--- src/rtl/rr_select_arbiter_pkg.sv ---
// Shared constants and state encoding for the round-robin select arbiter.
package rr_select_arbiter_pkg;
  localparam int N_CH  = 8;
  localparam int SEL_W = 3;

  typedef enum logic {
    EMPTY = 1'b0,
    FULL  = 1'b1
  } state_t;
endpackage

--- src/rtl/rr_pick8.sv ---
// Circular first-set search over 8 requests, starting just after 'last'.
module rr_pick8
  import rr_select_arbiter_pkg::*;
(
  input  logic [N_CH-1:0]  req,
  input  logic [SEL_W-1:0] last,
  output logic             found,
  output logic [SEL_W-1:0] idx
);

  logic [SEL_W-1:0] cand;

  always_comb begin
    found = 1'b0;
    idx   = last;
    cand  = '0;
    // k = 8 wraps back to 'last' itself, so it is considered lowest priority
    for (int unsigned k = 1; k <= 8; k++) begin
      cand = last + SEL_W'(k);
      if (!found && req[cand]) begin
        found = 1'b1;
        idx   = cand;
      end
    end
  end

endmodule

--- src/rtl/rr_select_arbiter.sv ---
// One-slot output register fed by a round-robin grant over 8 channels through an external 8:1 mux.
module rr_select_arbiter
  import rr_select_arbiter_pkg::*;
#(
  parameter int DATA_W = 8,
  parameter int N_CH   = 8
) (
  input  logic              clk,
  input  logic              rst_n,
  input  logic [N_CH-1:0]   req,
  output logic [N_CH-1:0]   gnt,
  output logic [2:0]        select,
  input  logic [DATA_W-1:0] mux_data,
  output logic              out_valid,
  input  logic              out_ready,
  output logic [DATA_W-1:0] out_data,
  output logic [2:0]        out_ch
);

  state_t           state, state_next;
  logic [2:0]       last, sel_hold, pick_idx;
  logic             pick_found, grant;

  rr_pick8 u_pick (
    .req   (req),
    .last  (last),
    .found (pick_found),
    .idx   (pick_idx)
  );

  assign out_valid = (state == FULL);

  // rst_n gates the grant so nothing is consumed while reset is held
  always_comb begin
    state_next = state;
    grant      = rst_n && pick_found && ((state == EMPTY) || out_ready);
    gnt        = '0;
    select     = sel_hold;
    if (grant) begin
      gnt[pick_idx] = 1'b1;
      select        = pick_idx;
      state_next    = FULL;
    end else if ((state == FULL) && out_ready) begin
      state_next = EMPTY;
    end
  end

  always_ff @(posedge clk or negedge rst_n) begin
    if (!rst_n) state <= EMPTY;
    else        state <= state_next;
  end

  // 'last' resets to 7 so the first search begins at channel 0; select itself resets to 0
  always_ff @(posedge clk or negedge rst_n) begin
    if (!rst_n) begin
      last     <= 3'd7;
      sel_hold <= '0;
      out_data <= '0;
      out_ch   <= '0;
    end else if (grant) begin
      last     <= pick_idx;
      sel_hold <= pick_idx;
      out_data <= mux_data;
      out_ch   <= pick_idx;
    end
  end

endmodule

--- config.mk ---
export PLATFORM = ihp-sg13g2
export DESIGN_NAME = rr_select_arbiter
export DESIGN_NICKNAME = d
export VERILOG_FILES = /design/src/rtl/rr_select_arbiter_pkg.sv /design/src/rtl/rr_pick8.sv /design/src/rtl/rr_select_arbiter.sv
export SDC_FILE = /design/constraint.sdc
export NUM_CORES = 1
export LEC_CHECK = 0
export BUFFER_PORTS_ARGS = -buffer_cell sg13g2_buf_2
export CAP_MARGIN = 0
export CORE_ASPECT_RATIO = 0.75
export CORE_MARGIN = 35
export CORE_UTILIZATION = 50
export CTS_CLUSTER_SIZE = 4
export DETAILED_ROUTE_END_ITERATION = 10
export PLACE_DENSITY = 0.75
export SLEW_MARGIN = 30
export SYNTH_ARGS = -nofsm -noshare
export SYNTH_HDL_FRONTEND = slang
export SYNTH_SLANG_ARGS = --single-unit
--- constraint.sdc ---
create_clock -name clk -period 2.7 [get_ports clk]
set_input_delay 0.135 -clock clk [delete_from_list [all_inputs] [get_ports clk]]
set_output_delay 0.135 -clock clk [all_outputs]
set_load 0.01 [all_outputs]
# ---- Word-level counts from Yosys, hierarchy flattened
# Cells that the tools add are included.
dict set report classes {
  n_addsub 7
  n_lt_le_gt_ge 10
  muxes 38
  bitwise 1
  reduce_logical 20
}
# op count
set op_table {}
lappend op_table {{$lt 3x4->1 const B} 9}
lappend op_table {{$mux 3} 9}
lappend op_table {{$bmux 1 s3} 8}
lappend op_table {{$mux 1} 19}
lappend op_table {{$add 3x3->3 const B} 4}
lappend op_table {{$logic_and 1x1->1} 11}
lappend op_table {{$mux 8} 1}
lappend op_table {{$logic_not 1->1} 7}
lappend op_table {{$add 3x2->3 const B} 2}
lappend op_table {{$add 3x1->3 const B} 1}
lappend op_table {{$demux 1 s3} 1}
lappend op_table {{$ge 3x1->1 const B} 1}
lappend op_table {{$reduce_bool 2->1} 1}
lappend op_table {{$logic_or 1x1->1} 1}
lappend op_table {{$not 1->1} 1}
dict set report word_totals {
  register_bits 18
  word_cells 81
}

# ---- Logic depth before layout (Yosys ltp)
# Gate-level depths: netlist of the first run.
dict set report logic_depth {
  depth_word 30
  depth_mapped 12
}

# ---- Modules after synthesis
# Synthesis of the first run repeated with hierarchy kept, for this count alone.
dict set report unflattened {
  hier_cells 156
  hier_area_um2 2768.6
}
# module instances cells_each area_per_inst_um2 seq_area_each_um2
set modules_own_cells {}
lappend modules_own_cells {rr_select_arbiter 1 63 1408.0 881.8}
lappend modules_own_cells {rr_pick8 1 93 1360.6 0.0}

# ---- Least setup slack after synthesis of the first run
# OpenSTA, ideal clock, no wires.
dict set report synth_timing {
  kind {register to output}
  from {register last[0]}
  to {output port gnt[3]}
  arrival_ps 1688
  required_time_ps 2565
  slack_ps 877
  path_stages_with_launch 11
  n_path_buf 2
  path_cell_list {dfrbpq_1 buf_16 mux4_1 nor4_1 or4_1 buf_8 and3_2 nand2_2 a22oi_1 xnor2_1 and4_1}
}
dict set report synth_between {
  elab_chain_cells 30
}
# item line
set synth_lines {}
lappend synth_lines {{start, declared} rr_select_arbiter.sv:21} ;# logic [2:0] last, sel_hold, pick_idx;
lappend synth_lines {{start signal, assigned} rr_select_arbiter.sv:61} ;# last <= pick_idx;
lappend synth_lines {{$add 3x1->3} rr_pick8.sv:19} ;# cand = last + SEL_W'(k);
lappend synth_lines {{$bmux 1 s3} rr_pick8.sv:20} ;# if (!found && req[cand]) begin
lappend synth_lines {{$mux 1 (implied by the code)} rr_pick8.sv:20}
lappend synth_lines {{$mux 1} rr_pick8.sv:20}
lappend synth_lines {{$logic_not 1->1} rr_pick8.sv:20}
lappend synth_lines {{$logic_and 1x1->1} rr_pick8.sv:20}
lappend synth_lines {{$mux 1} rr_pick8.sv:20}
lappend synth_lines {{$logic_not 1->1} rr_pick8.sv:20}
lappend synth_lines {{[... 14 more ...]} n/a}
lappend synth_lines {{$logic_not 1->1} rr_pick8.sv:20}
lappend synth_lines {{$logic_and 1x1->1} rr_pick8.sv:20}
lappend synth_lines {{$mux 3} rr_pick8.sv:20}
lappend synth_lines {{$lt 3x4->1 (implied by the code) or $ge 3x1->1 (tied branches)} rr_select_arbiter.sv:40} ;# gnt[pick_idx] = 1'b1;
lappend synth_lines {{$logic_and 1x1->1 (implied by the code)} rr_select_arbiter.sv:40}
lappend synth_lines {{$mux 1 (implied by the code)} rr_select_arbiter.sv:40}
lappend synth_lines {{$demux 1 s3} rr_select_arbiter.sv:40}
lappend synth_lines {{$mux 8 *} rr_select_arbiter.sv:39} ;# if (grant) begin
lappend synth_lines {{end, declared} rr_select_arbiter.sv:11} ;# output logic [N_CH-1:0] gnt,
# Every way passes the cells marked *; elsewhere a longest branch is shown, timed or not. The select of a mux whose other input is x is not followed.

# ---- Final worst setup path of the first run
dict set report layout_timing {
  from {register last[0]}
  to {output port gnt[0]}
}
# Same word-level chain as after synthesis.

==> results.md, run 1 <==
- Outcome: finished, final reports clean
- Post-Syn Area per Cell: 16.9 um2
- HPWL Detailed: 5.65 mm
- Type of the worst min-delay path: input port to register
- Metal4 WL: roughly 210 um
- Layout Skew: 5.21 ps
- Root buf cell: buf_4
- Pleak: about 140 nW
- Final net count: 236
- Clock period minus worst slack: approximately 2600 ps
- Syn Inst Count: 166
- DRC Markers: 0
- Grt ovf: 0
- GPL Wtd Cong: 0.513
- Endpoints failing setup: 0
- Setup TNS: 0 ps
- Via Count: 1507
- Critical path class: register to output pin
- Synthesis warning total: 1
- RSZ-0062 raised after global routing: false
- Initial DRT Pass Iterations: 4
- Top Metal Used: Metal4
- DIE AREA: approximately 21000 um2
- Post-CTS Hold Buffers: 0
- WL final: 6.82 mm
- Clk sink count: 18
- Final ANT Viol Nets: 0
- Post-CTS Setup Bufs: 0
- Die Wd: 156 um
- Initial Util: 53.9%
- Slew Limit Fails: 0
- Initial antenna violation count: 0
- Net count after synthesis: 185
- N_diodes: 0
- WP data arrival: around 2400 ps
- Slack of the worst reg-to-reg path: approximately 440 ps
- Proportion of layout cells with a drive suffix above 1: a little under a quarter
- PwrDens: 590 nW/um2
- VDD IR max: 0.00500 V
- Tapcells inserted: 0
- Synth-to-Final Area Change: 14.3%
- F_max: 0.391 GHz
- CTS buffer count: 5
- Clock-pin transition on the worst setup and hold timing paths: 40 ps
- Seq/Total Area, Yosys: 31.5%
- Routed length on Metal3: a little under 3 mm
- Synthesized flop and latch total: 18
- Fin crit share: between 90% and 100%
- Clock Tree Buf Depth: 2
- Fill cell count: 268
- GRT Total Usage: 4.22%
- Measured slew at the worst slew-check pin: 341 ps
- Clock latency on the worst-skew pair: 190 ps
- Core footprint: 5200 um2
- Number of global-route vias before repair: 1465
- Startpoint Class: register
- Port bufs: 41
- Avg Vias per Cell: 6.94
- Max-fanout violation count: 0
- Largest net degree at the start of global routing: 9
- Worst slew margin: 86.4%
- # IOs: 42
- Top_reg_cell synth: dfrbpq_1
- Initial drt markers: 141
- Crit path max fanout: 8
- WL/cell: 31.4 um
- CTS tree: done
- Netlist cell types: 33
- Die Ht: approximately 130 um
- # rows: 16
- CP Capture Type: output pin
- # resized after CTS: 0
- Global-route wire length before repair: 10.2 mm
- Final Hold Fails: 0
- Util after Layout: approximately three fifths
- Critical Path RT: approximately 2600 ps
- Synthesized cell area: between 2000 and 3000 um2
- H-tree depth: 2
- Metal2 wire length: 3.69 mm
- Max cap viols: 0
cells in the mapped netlist, drive strengths merged, types with 3 or more instances:
cell type,number,area (um2)
dfrbpq,18,882
buf,11,158
mux4,10,381
inv,10,54.4
and3,3,38.1
nand3,5,45.4
a22oi,3,32.5
nor4,7,87.1
o21ai,8,72.6
nor3,7,70.8
a221oi,4,58.1
and2,5,45.4
nand2b,3,27.2
a21oi,7,63.5
nand2,14,105
a21o,5,63.5
mux2,17,308
nor2,8,58.1
nor2b,7,63.5
xnor2,5,72.6
cells by family after synthesis:
group | Yosys count | synth area share [%]
flops | 18 | 31.5
simple gates | 67 | 22.8
mux | 27 | 24.6
compound gates | 27 | 10.4
buf+inv | 21 | 7.58
xor+xnor | 6 | 3.11
area by class of cell:
cell class / instances / area [um2] / area share [%]
flip-flops and latches: 18 / 882 / 27.6
clock buffers: 5 / 72.6 / 2.27
inverters: 10 / 54.4 / 1.70
repair buffers: 55 / 474 / 14.8
multi-input cells: 127 / 1710 / 53.3
clock inverters: 2 / 10.9 / 0.340
metal layers:
metal,track usage (%),up-vias
Metal1,-,736
Metal2,10.9,721
Metal3,6.45,50
Metal4,0,0
Metal5,0,-
where the power goes:
part / internal (mW) / switching (mW) / total (mW)
clock: 0.0702 / 0.0624 / 0.133
combinational: 0.554 / 0.671 / 1.22
sequential: 0.482 / 0.0469 / 0.529
registers in the layout, summed over array words and instances (netlist names):
signal / cells
out_valid: 1
last: 3
out_data: 8
sel_hold: 3
out_ch: 3
worst max-delay path, stage by stage, from the launching register on:
cell and delay (ps):
dfrbpq_1 270, buf_1 220, buf_1 200, mux4_1 200, nor4_1 120, or4_1 180
and3_2 190, nand2_2 60, a22oi_1 160, xnor2_1 140, buf_1 150, nor4_1 190
buf_2 140
per-stage QoR:
stage / setup WS (ps) / cells / total power, mW / hold WS [ps] / area, um2
finish: 140 / 217 / 1.89 / 142 / 3200
global route: 9.01 / 217 / 2.01 / 134 / 3200
CTS: 182 / 217 / 1.88 / 138 / 3200
detailed placement: 435 / 210 / 1.74 / 295 / 3120
global placement: 535 / 210 / 1.70 / 286 / 3120
floorplan: 877 / 166 / 1.48 / 232 / 2800
placed cells by master, fill, tap and decap left out, types with 2 or more instances in the layout:
master / Yosys / layout
a21o_1: 5 / 5
a21oi_1: 7 / 7
a221oi_1: 4 / 4
a22oi_1: 3 / 3
and2_1: 5 / 5
and3_1: 2 / 2
and4_1: 2 / 2
buf_1: 4 / 14
buf_2: 4 / 41
buf_4: 0 / 5
dfrbpq_1: 18 / 18
inv_1: 10 / 12
mux2_1: 17 / 17
mux4_1: 10 / 10
nand2_1: 13 / 13
nand2b_1: 3 / 3
nand3_1: 5 / 5
nand3b_1: 2 / 2
nor2_1: 8 / 8
nor2b_1: 7 / 7
nor3_1: 6 / 6
nor4_1: 6 / 6
o21ai_1: 8 / 8
or2_1: 2 / 2
xnor2_1: 5 / 5
path summary, 6_finish.rpt:
kind | start | end | depth (start not counted)
setup / recovery | last[0]$_DFFE_PN1P_ | gnt[0] | 12
hold / removal | mux_data[0] | out_data[0]$_DFFE_PN0P_ | 2
setup reg to reg | last[0]$_DFFE_PN1P_ | out_data[2]$_DFFE_PN0P_ | 10
hold reg to reg | sel_hold[2]$_DFF_PN0_ | sel_hold[2]$_DFF_PN0_ | 2
max in group asynchronous | rst_n | out_data[2]$_DFFE_PN0P_ | 2
min in group asynchronous | rst_n | sel_hold[0]$_DFF_PN0_ | 1
Note: power is estimated with default switching activity, not from simulation.
==> inputs of run 2 (changes only) <==
CORE_ASPECT_RATIO = unset   (was 0.75)
CORE_MARGIN = 20   (was 35)
CORE_UTILIZATION = 60   (was 50)
PLACE_DENSITY = 0.88   (was 0.75)
==> results.md, run 2 (same netlist as run 1, synthesis figures left out) <==
- Clock-pin transition on the worst setup and hold timing paths: 60 ps (+20 ps)
- Area after DPL: 3110 um2 (-0.17%)
- Final net count: 237 (+0.42%)
- Fill cell count: 198 (-26%)
- Initial DRT Pass Iterations: 4 (unchanged)
- VDD IR max: 0.00611 V (+22%)
- Setup WS pre-CTS: 350 ps (-84.3 ps)
- RSZ-0062 raised after global routing: false
- Number of global-route vias before repair: 1417 (-3.3%)
- Post-CTS Hold Buffers: 0 (unchanged)
- Final hold slack: 128 ps (-13.9 ps)
- Outcome: finished, final reports clean
- Port bufs: 41 (unchanged)
- Initial drt markers: 107 (-24%)
- WP data arrival: 2360 ps (-70 ps)
- Root buf cell: buf_2
- WL/cell: 28.1 um (-11%)
- DRC Markers: 0 (unchanged)
- Via Count: 1519 (+0.80%)
- Pleak: 94.0 nW (-35%)
- GPL Wtd Cong: 0.524 (+2.2%)
- Slack of the worst reg-to-reg path: 490 ps (+50 ps)
- Slew Limit Fails: 0 (unchanged)
- Worst slew margin: 86.4% (about the same)
- Commonest non-fill, non-tap cell in the layout: buf_2
- Crit path max fanout: 8 (unchanged)
- Total Power: 1.83 mW (-2.8%)
- Type of the worst min-delay path: input port to register
- N_diodes: 0 (unchanged)
- Max FFs per register: 8 (unchanged)
- Avg Vias per Cell: 6.97 (+0.33%)
- GRT Total Usage: 7.24% (+3.0 points)
- # IOs: 42 (unchanged)
- Clock period minus worst slack: 2500 ps (-63.3 ps)
- Final ANT Viol Nets: 0 (unchanged)
- Fin crit share: 92.5% (-2.3 points)
- Core footprint: 4350 um2 (-16%)
- Dpl cells: 209 (-0.48%)
- Measured slew at the worst slew-check pin: 342 ps (+1.47 ps)
- CTS tree: done
- Initial antenna violation count: 0 (unchanged)
- Proportion of layout cells with a drive suffix above 1: 23.9% (+0.81 points)
- Largest net degree at the start of global routing: 9 (unchanged)
- F_max: 0.400 GHz (+2.5%)
- Synth-to-Final Area Change: 13.7%
- Startpoint Class: register
- H-tree depth: 2 (unchanged)
- CTS buffer count: 5 (unchanged)
- # resized after CTS: 0 (unchanged)
- Setup ws final: 203 ps (+63.3 ps)
- Grt ovf: 0 (unchanged)
- Setup TNS: 0 ps (unchanged)
- Critical path class: register to output pin
- Max-fanout violation count: 0 (unchanged)
- Clk sink count: 18 (unchanged)
- Clock Tree Buf Depth: 2 (unchanged)
- # rows: 17 (+1)
- Largest register by flop count: out_data
- Die Ht: 108 um (-20%)
- Endpoints failing setup: 0 (unchanged)
- Clock latency on the worst-skew pair: 200 ps (about the same)
- WL final: 6.12 mm (-10%)
- PwrDens: 576 nW/um2 (-2.3%)
- Global-route wire length before repair: 9.56 mm (-5.8%)
- DIE AREA: 11700 um2 (-44%)
- Final cell count without fillers: 218 (+0.46%)
- Util after Layout: 73.2% (+12 points)
- Final instance area: 3180 um2 (-0.51%)
- Final Hold Fails: 0 (unchanged)
- Initial Util: 64.4% (+10 points)
- Critical Path RT: 2570 ps (about the same)
- CP Capture Type: output pin
- Die Wd: 108 um (-31%)
- Max cap viols: 0 (unchanged)
- HPWL Detailed: 4.88 mm (-14%)
- Tapcells inserted: 0 (unchanged)
- Commonest non-fill, non-tap cells in the layout: buf_2, dfrbpq_1, mux2_1, nand2_1, buf_1
- Layout Skew: 5.71 ps (+0.495 ps)
==> run 2: cell type report <==
type                       instances  area [um2]  area share (%)
clock buffer                       5        45.4            1.43
clock inverter                     2        10.9           0.342
inverter                          10        54.4            1.71
multi-input combinational        127        1710            53.6
sequential                        18         882            27.7
timing repair buffer              56         484            15.2
==> run 2: worst max-delay path, stage by stage, from the launching register on <==
cell and delay, ps:
dfrbpq_1 350, buf_1 250, buf_1 220, xor2_1 120, and2_1 120, a21oi_1 150, nand4_1 210, o21ai_1 170
nor2b_1 160, buf_2 140, mux2_1 150, buf_2 90
==> run 2: routing by layer <==
| metal | global-route usage, % | wire, um | up-vias |
|---|---|---|---|
| Metal4 | 0 | 288 | 0 |
| Metal1 | - | - | 734 |
| Metal2 | 20.3 | 3350 | 729 |
| Metal3 | 10.1 | 2480 | 56 |
| Metal5 | 0 | 0 | - |
==> run 2: path summary, 6_finish.rpt <==
path	from	endpoint	depth (start not counted)
max	last[1]$_DFFE_PN1P_	select[1]	11
min	mux_data[3]	out_data[3]$_DFFE_PN0P_	2
max reg2reg	last[1]$_DFFE_PN1P_	out_data[4]$_DFFE_PN0P_	10
min reg2reg	sel_hold[0]$_DFF_PN0_	sel_hold[0]$_DFF_PN0_	2
max in group asynchronous	rst_n	out_data[1]$_DFFE_PN0P_	2
min in group asynchronous	rst_n	last[1]$_DFFE_PN1P_	1
==> run 2: report_power, final <==
group | internal [mW] | switching [mW] | total (mW)
logic | 0.555 | 0.648 | 1.20
registers | 0.480 | 0.0484 | 0.528
clock network | 0.0391 | 0.0632 | 0.102
==> run 2: timing repair <==
item,4_1_cts,5_1_grt
endpoints found under the hold margin,0,0
setup buffers,0,2
setup endpoints to repair,0,4
==> inputs of run 3 (changes only) <==
clock period = 2.95 ns   (was 2.7 ns; I/O delays follow)
==> results.md, run 3 (same netlist as run 1, synthesis figures left out) <==
- Outcome: finished, final reports clean
- Commonest non-fill, non-tap cells in the layout: buf_2, dfrbpq_1, mux2_1, nand2_1
- Dpl cells: 209 (unchanged)
- Util after Layout: 72.8% (-0.38 points)
- Worst slew margin: 87.5% (+1.2 points)
- Tapcells inserted: 0 (unchanged)
- # resized after CTS: 0 (unchanged)
- Largest register by flop count: out_data
- Grt ovf: 0 (unchanged)
- # IOs: 42 (unchanged)
- Final ANT Viol Nets: 0 (unchanged)
- DIE AREA: 11700 um2 (unchanged)
- # rows: 17 (unchanged)
- Clock period minus worst slack: approximately 2600 ps
- Routed length on Metal3: 2.43 mm (-2.0%)
- Largest net degree at the start of global routing: 9 (unchanged)
- CP Cell Sequence: buf_2 > mux4_1 > nor4_1 > or4_1 > and3_2 > nand2_2 > a22oi_1 > xnor2_1 > buf_1 > and4_1 > buf_2
- Pleak: 96.5 nW (+2.6%)
- Clk sink count: 18 (unchanged)
- Proportion of layout cells with a drive suffix above 1: 23.6% (-0.24 points)
- H-tree depth: 2 (unchanged)
- Critical path class: register to output pin
- Startpoint Class: register
- Final cell count without fillers: 216 (-0.92%)
- Initial drt markers: 88 (-18%)
- Clock-pin transition on the worst setup and hold timing paths: 60 ps (about the same)
- Global-route wire length before repair: 9.44 mm (-1.3%)
- Root buf cell: buf_2
- Max FFs per register: 8 (unchanged)
- Core footprint: 4350 um2 (unchanged)
- Fin crit share: 87.4%
- Final hold slack: 148 ps (+19.3 ps)
- Layout Skew: 8.27 ps (+2.56 ps)
- WP data arrival: 2430 ps (+70 ps)
- WL final: 6.04 mm (-1.3%)
- Setup TNS: 0 ps (unchanged)
- CP peak stage delay: 340 ps (about the same)
- Critical Path RT: 2800 ps (+230 ps)
- F_max: 0.388 GHz
- Initial DRT Pass Iterations: 4 (unchanged)
- Port bufs: 41 (unchanged)
- WL/cell: 27.9 um (-0.41%)
- Initial antenna violation count: 0 (unchanged)
- PwrDens: 528 nW/um2 (-8.4%)
- Metal2 wire length: 3.21 mm (-4.2%)
- RSZ-0062 raised after global routing: false
- Number of global-route vias before repair: 1438 (+1.5%)
- Metal4 WL: 399 um (+39%)
- Final Hold Fails: 0 (unchanged)
- Via Count: 1520 (+0.066%)
- Slowest-stage cell, CP: mux4_1
- GRT Total Usage: 7.11% (-0.13 points)
- CP Capture Type: output pin
- N_diodes: 0 (unchanged)
- Endpoints failing setup: 0 (unchanged)
- Post-CTS Setup Bufs: 0 (unchanged)
- Max-fanout violation count: 0 (unchanged)
- HPWL Detailed: 4.95 mm (+1.6%)
- Slew Limit Fails: 0 (unchanged)
- Initial Util: 64.4% (unchanged)
- Commonest non-fill, non-tap cell in the layout: buf_2
- Max cap viols: 0 (unchanged)
- Post-CTS Hold Buffers: 0 (unchanged)
- Die Wd: 108 um (unchanged)
- Type of the worst min-delay path: input port to register
- VDD IR max: 0.00596 V (-2.5%)
- Critical path's most frequent cell: buf_2
- Measured slew at the worst slew-check pin: 313 ps (-28.8 ps)
- Final net count: 235 (-0.84%)
- Avg Vias per Cell: 7.04 (+0.99%)
- Die Ht: 108 um (unchanged)
- CTS tree: done
- Synth-to-Final Area Change: 13.1%
- Clock latency on the worst-skew pair: 190 ps (about the same)
- Crit path max fanout: 8 (unchanged)
- GPL Wtd Cong: 0.529 (+0.95%)
- DRC Markers: 0 (unchanged)
- CTS buffer count: 5 (unchanged)
- Clock Tree Buf Depth: 2 (unchanged)
-- run 3: changes by cell type in the layout (fill, tap and decap cells not counted), sizes merged --
cell and delta:
buf -2
-- run 3: path summary, 6_finish.rpt --
kind / startpoint / to / slack [ps] / cells after the start
setup reg to reg: last[1]$_DFFE_PN1P_ / out_data[4]$_DFFE_PN0P_ / 610 / 9
setup / recovery: last[1]$_DFFE_PN1P_ / gnt[3] / 370 / 11
max in group asynchronous: rst_n / out_ch[0]$_DFFE_PN0P_ / 2220 / 3
min in group asynchronous: rst_n / out_data[6]$_DFFE_PN0P_ / 210 / 1
hold / removal: mux_data[0] / out_data[0]$_DFFE_PN0P_ / 150 / 2
hold reg to reg: out_ch[2]$_DFFE_PN0P_ / out_ch[2]$_DFFE_PN0P_ / 320 / 2
-- run 3: area by class of cell --
type | instances | area (um2)
multi-input combinational | 127 | 1710
fill | 190 | 1180
sequential | 18 | 882
timing repair buffer | 54 | 468
inverter | 10 | 54.4
clock buffer | 5 | 45.4
clock inverter | 2 | 10.9
-- run 3: per-stage QoR --
stage / power, mW / worst slack, ps / cell area (um2)
floorplan: 1.35 / 1110 / 2800
global placement: 1.52 / 753 / 3110
detailed placement: 1.57 / 636 / 3110
CTS: 1.67 / 402 / 3170
global route: 1.79 / 166 / 3170
finish: 1.67 / 373 / 3170
-- run 3: metal layers --
metal	track usage [%]	up-vias	share of wire, %
Metal5	0	-	0
Metal4	0.162	0	6.6
Metal3	9.90	84	40
Metal2	19.7	706	53
Metal1	-	730	-
-- run 3: critical path, delay by kind of cell (launching register included) --
kind	cells	cell delay, ps
muxes	1	340
DFF	1	330
xor gates and xnor gates	1	170
and+or+nand+nor	5	770
buffers and inverters	3	510
AOI/OAI and AO/OA	1	120
-- run 3: where the power goes --
group,switching [mW],internal (mW)
clock,0.0546,0.0358
combinational,0.597,0.507
sequential,0.0388,0.439
total,0.690,0.982
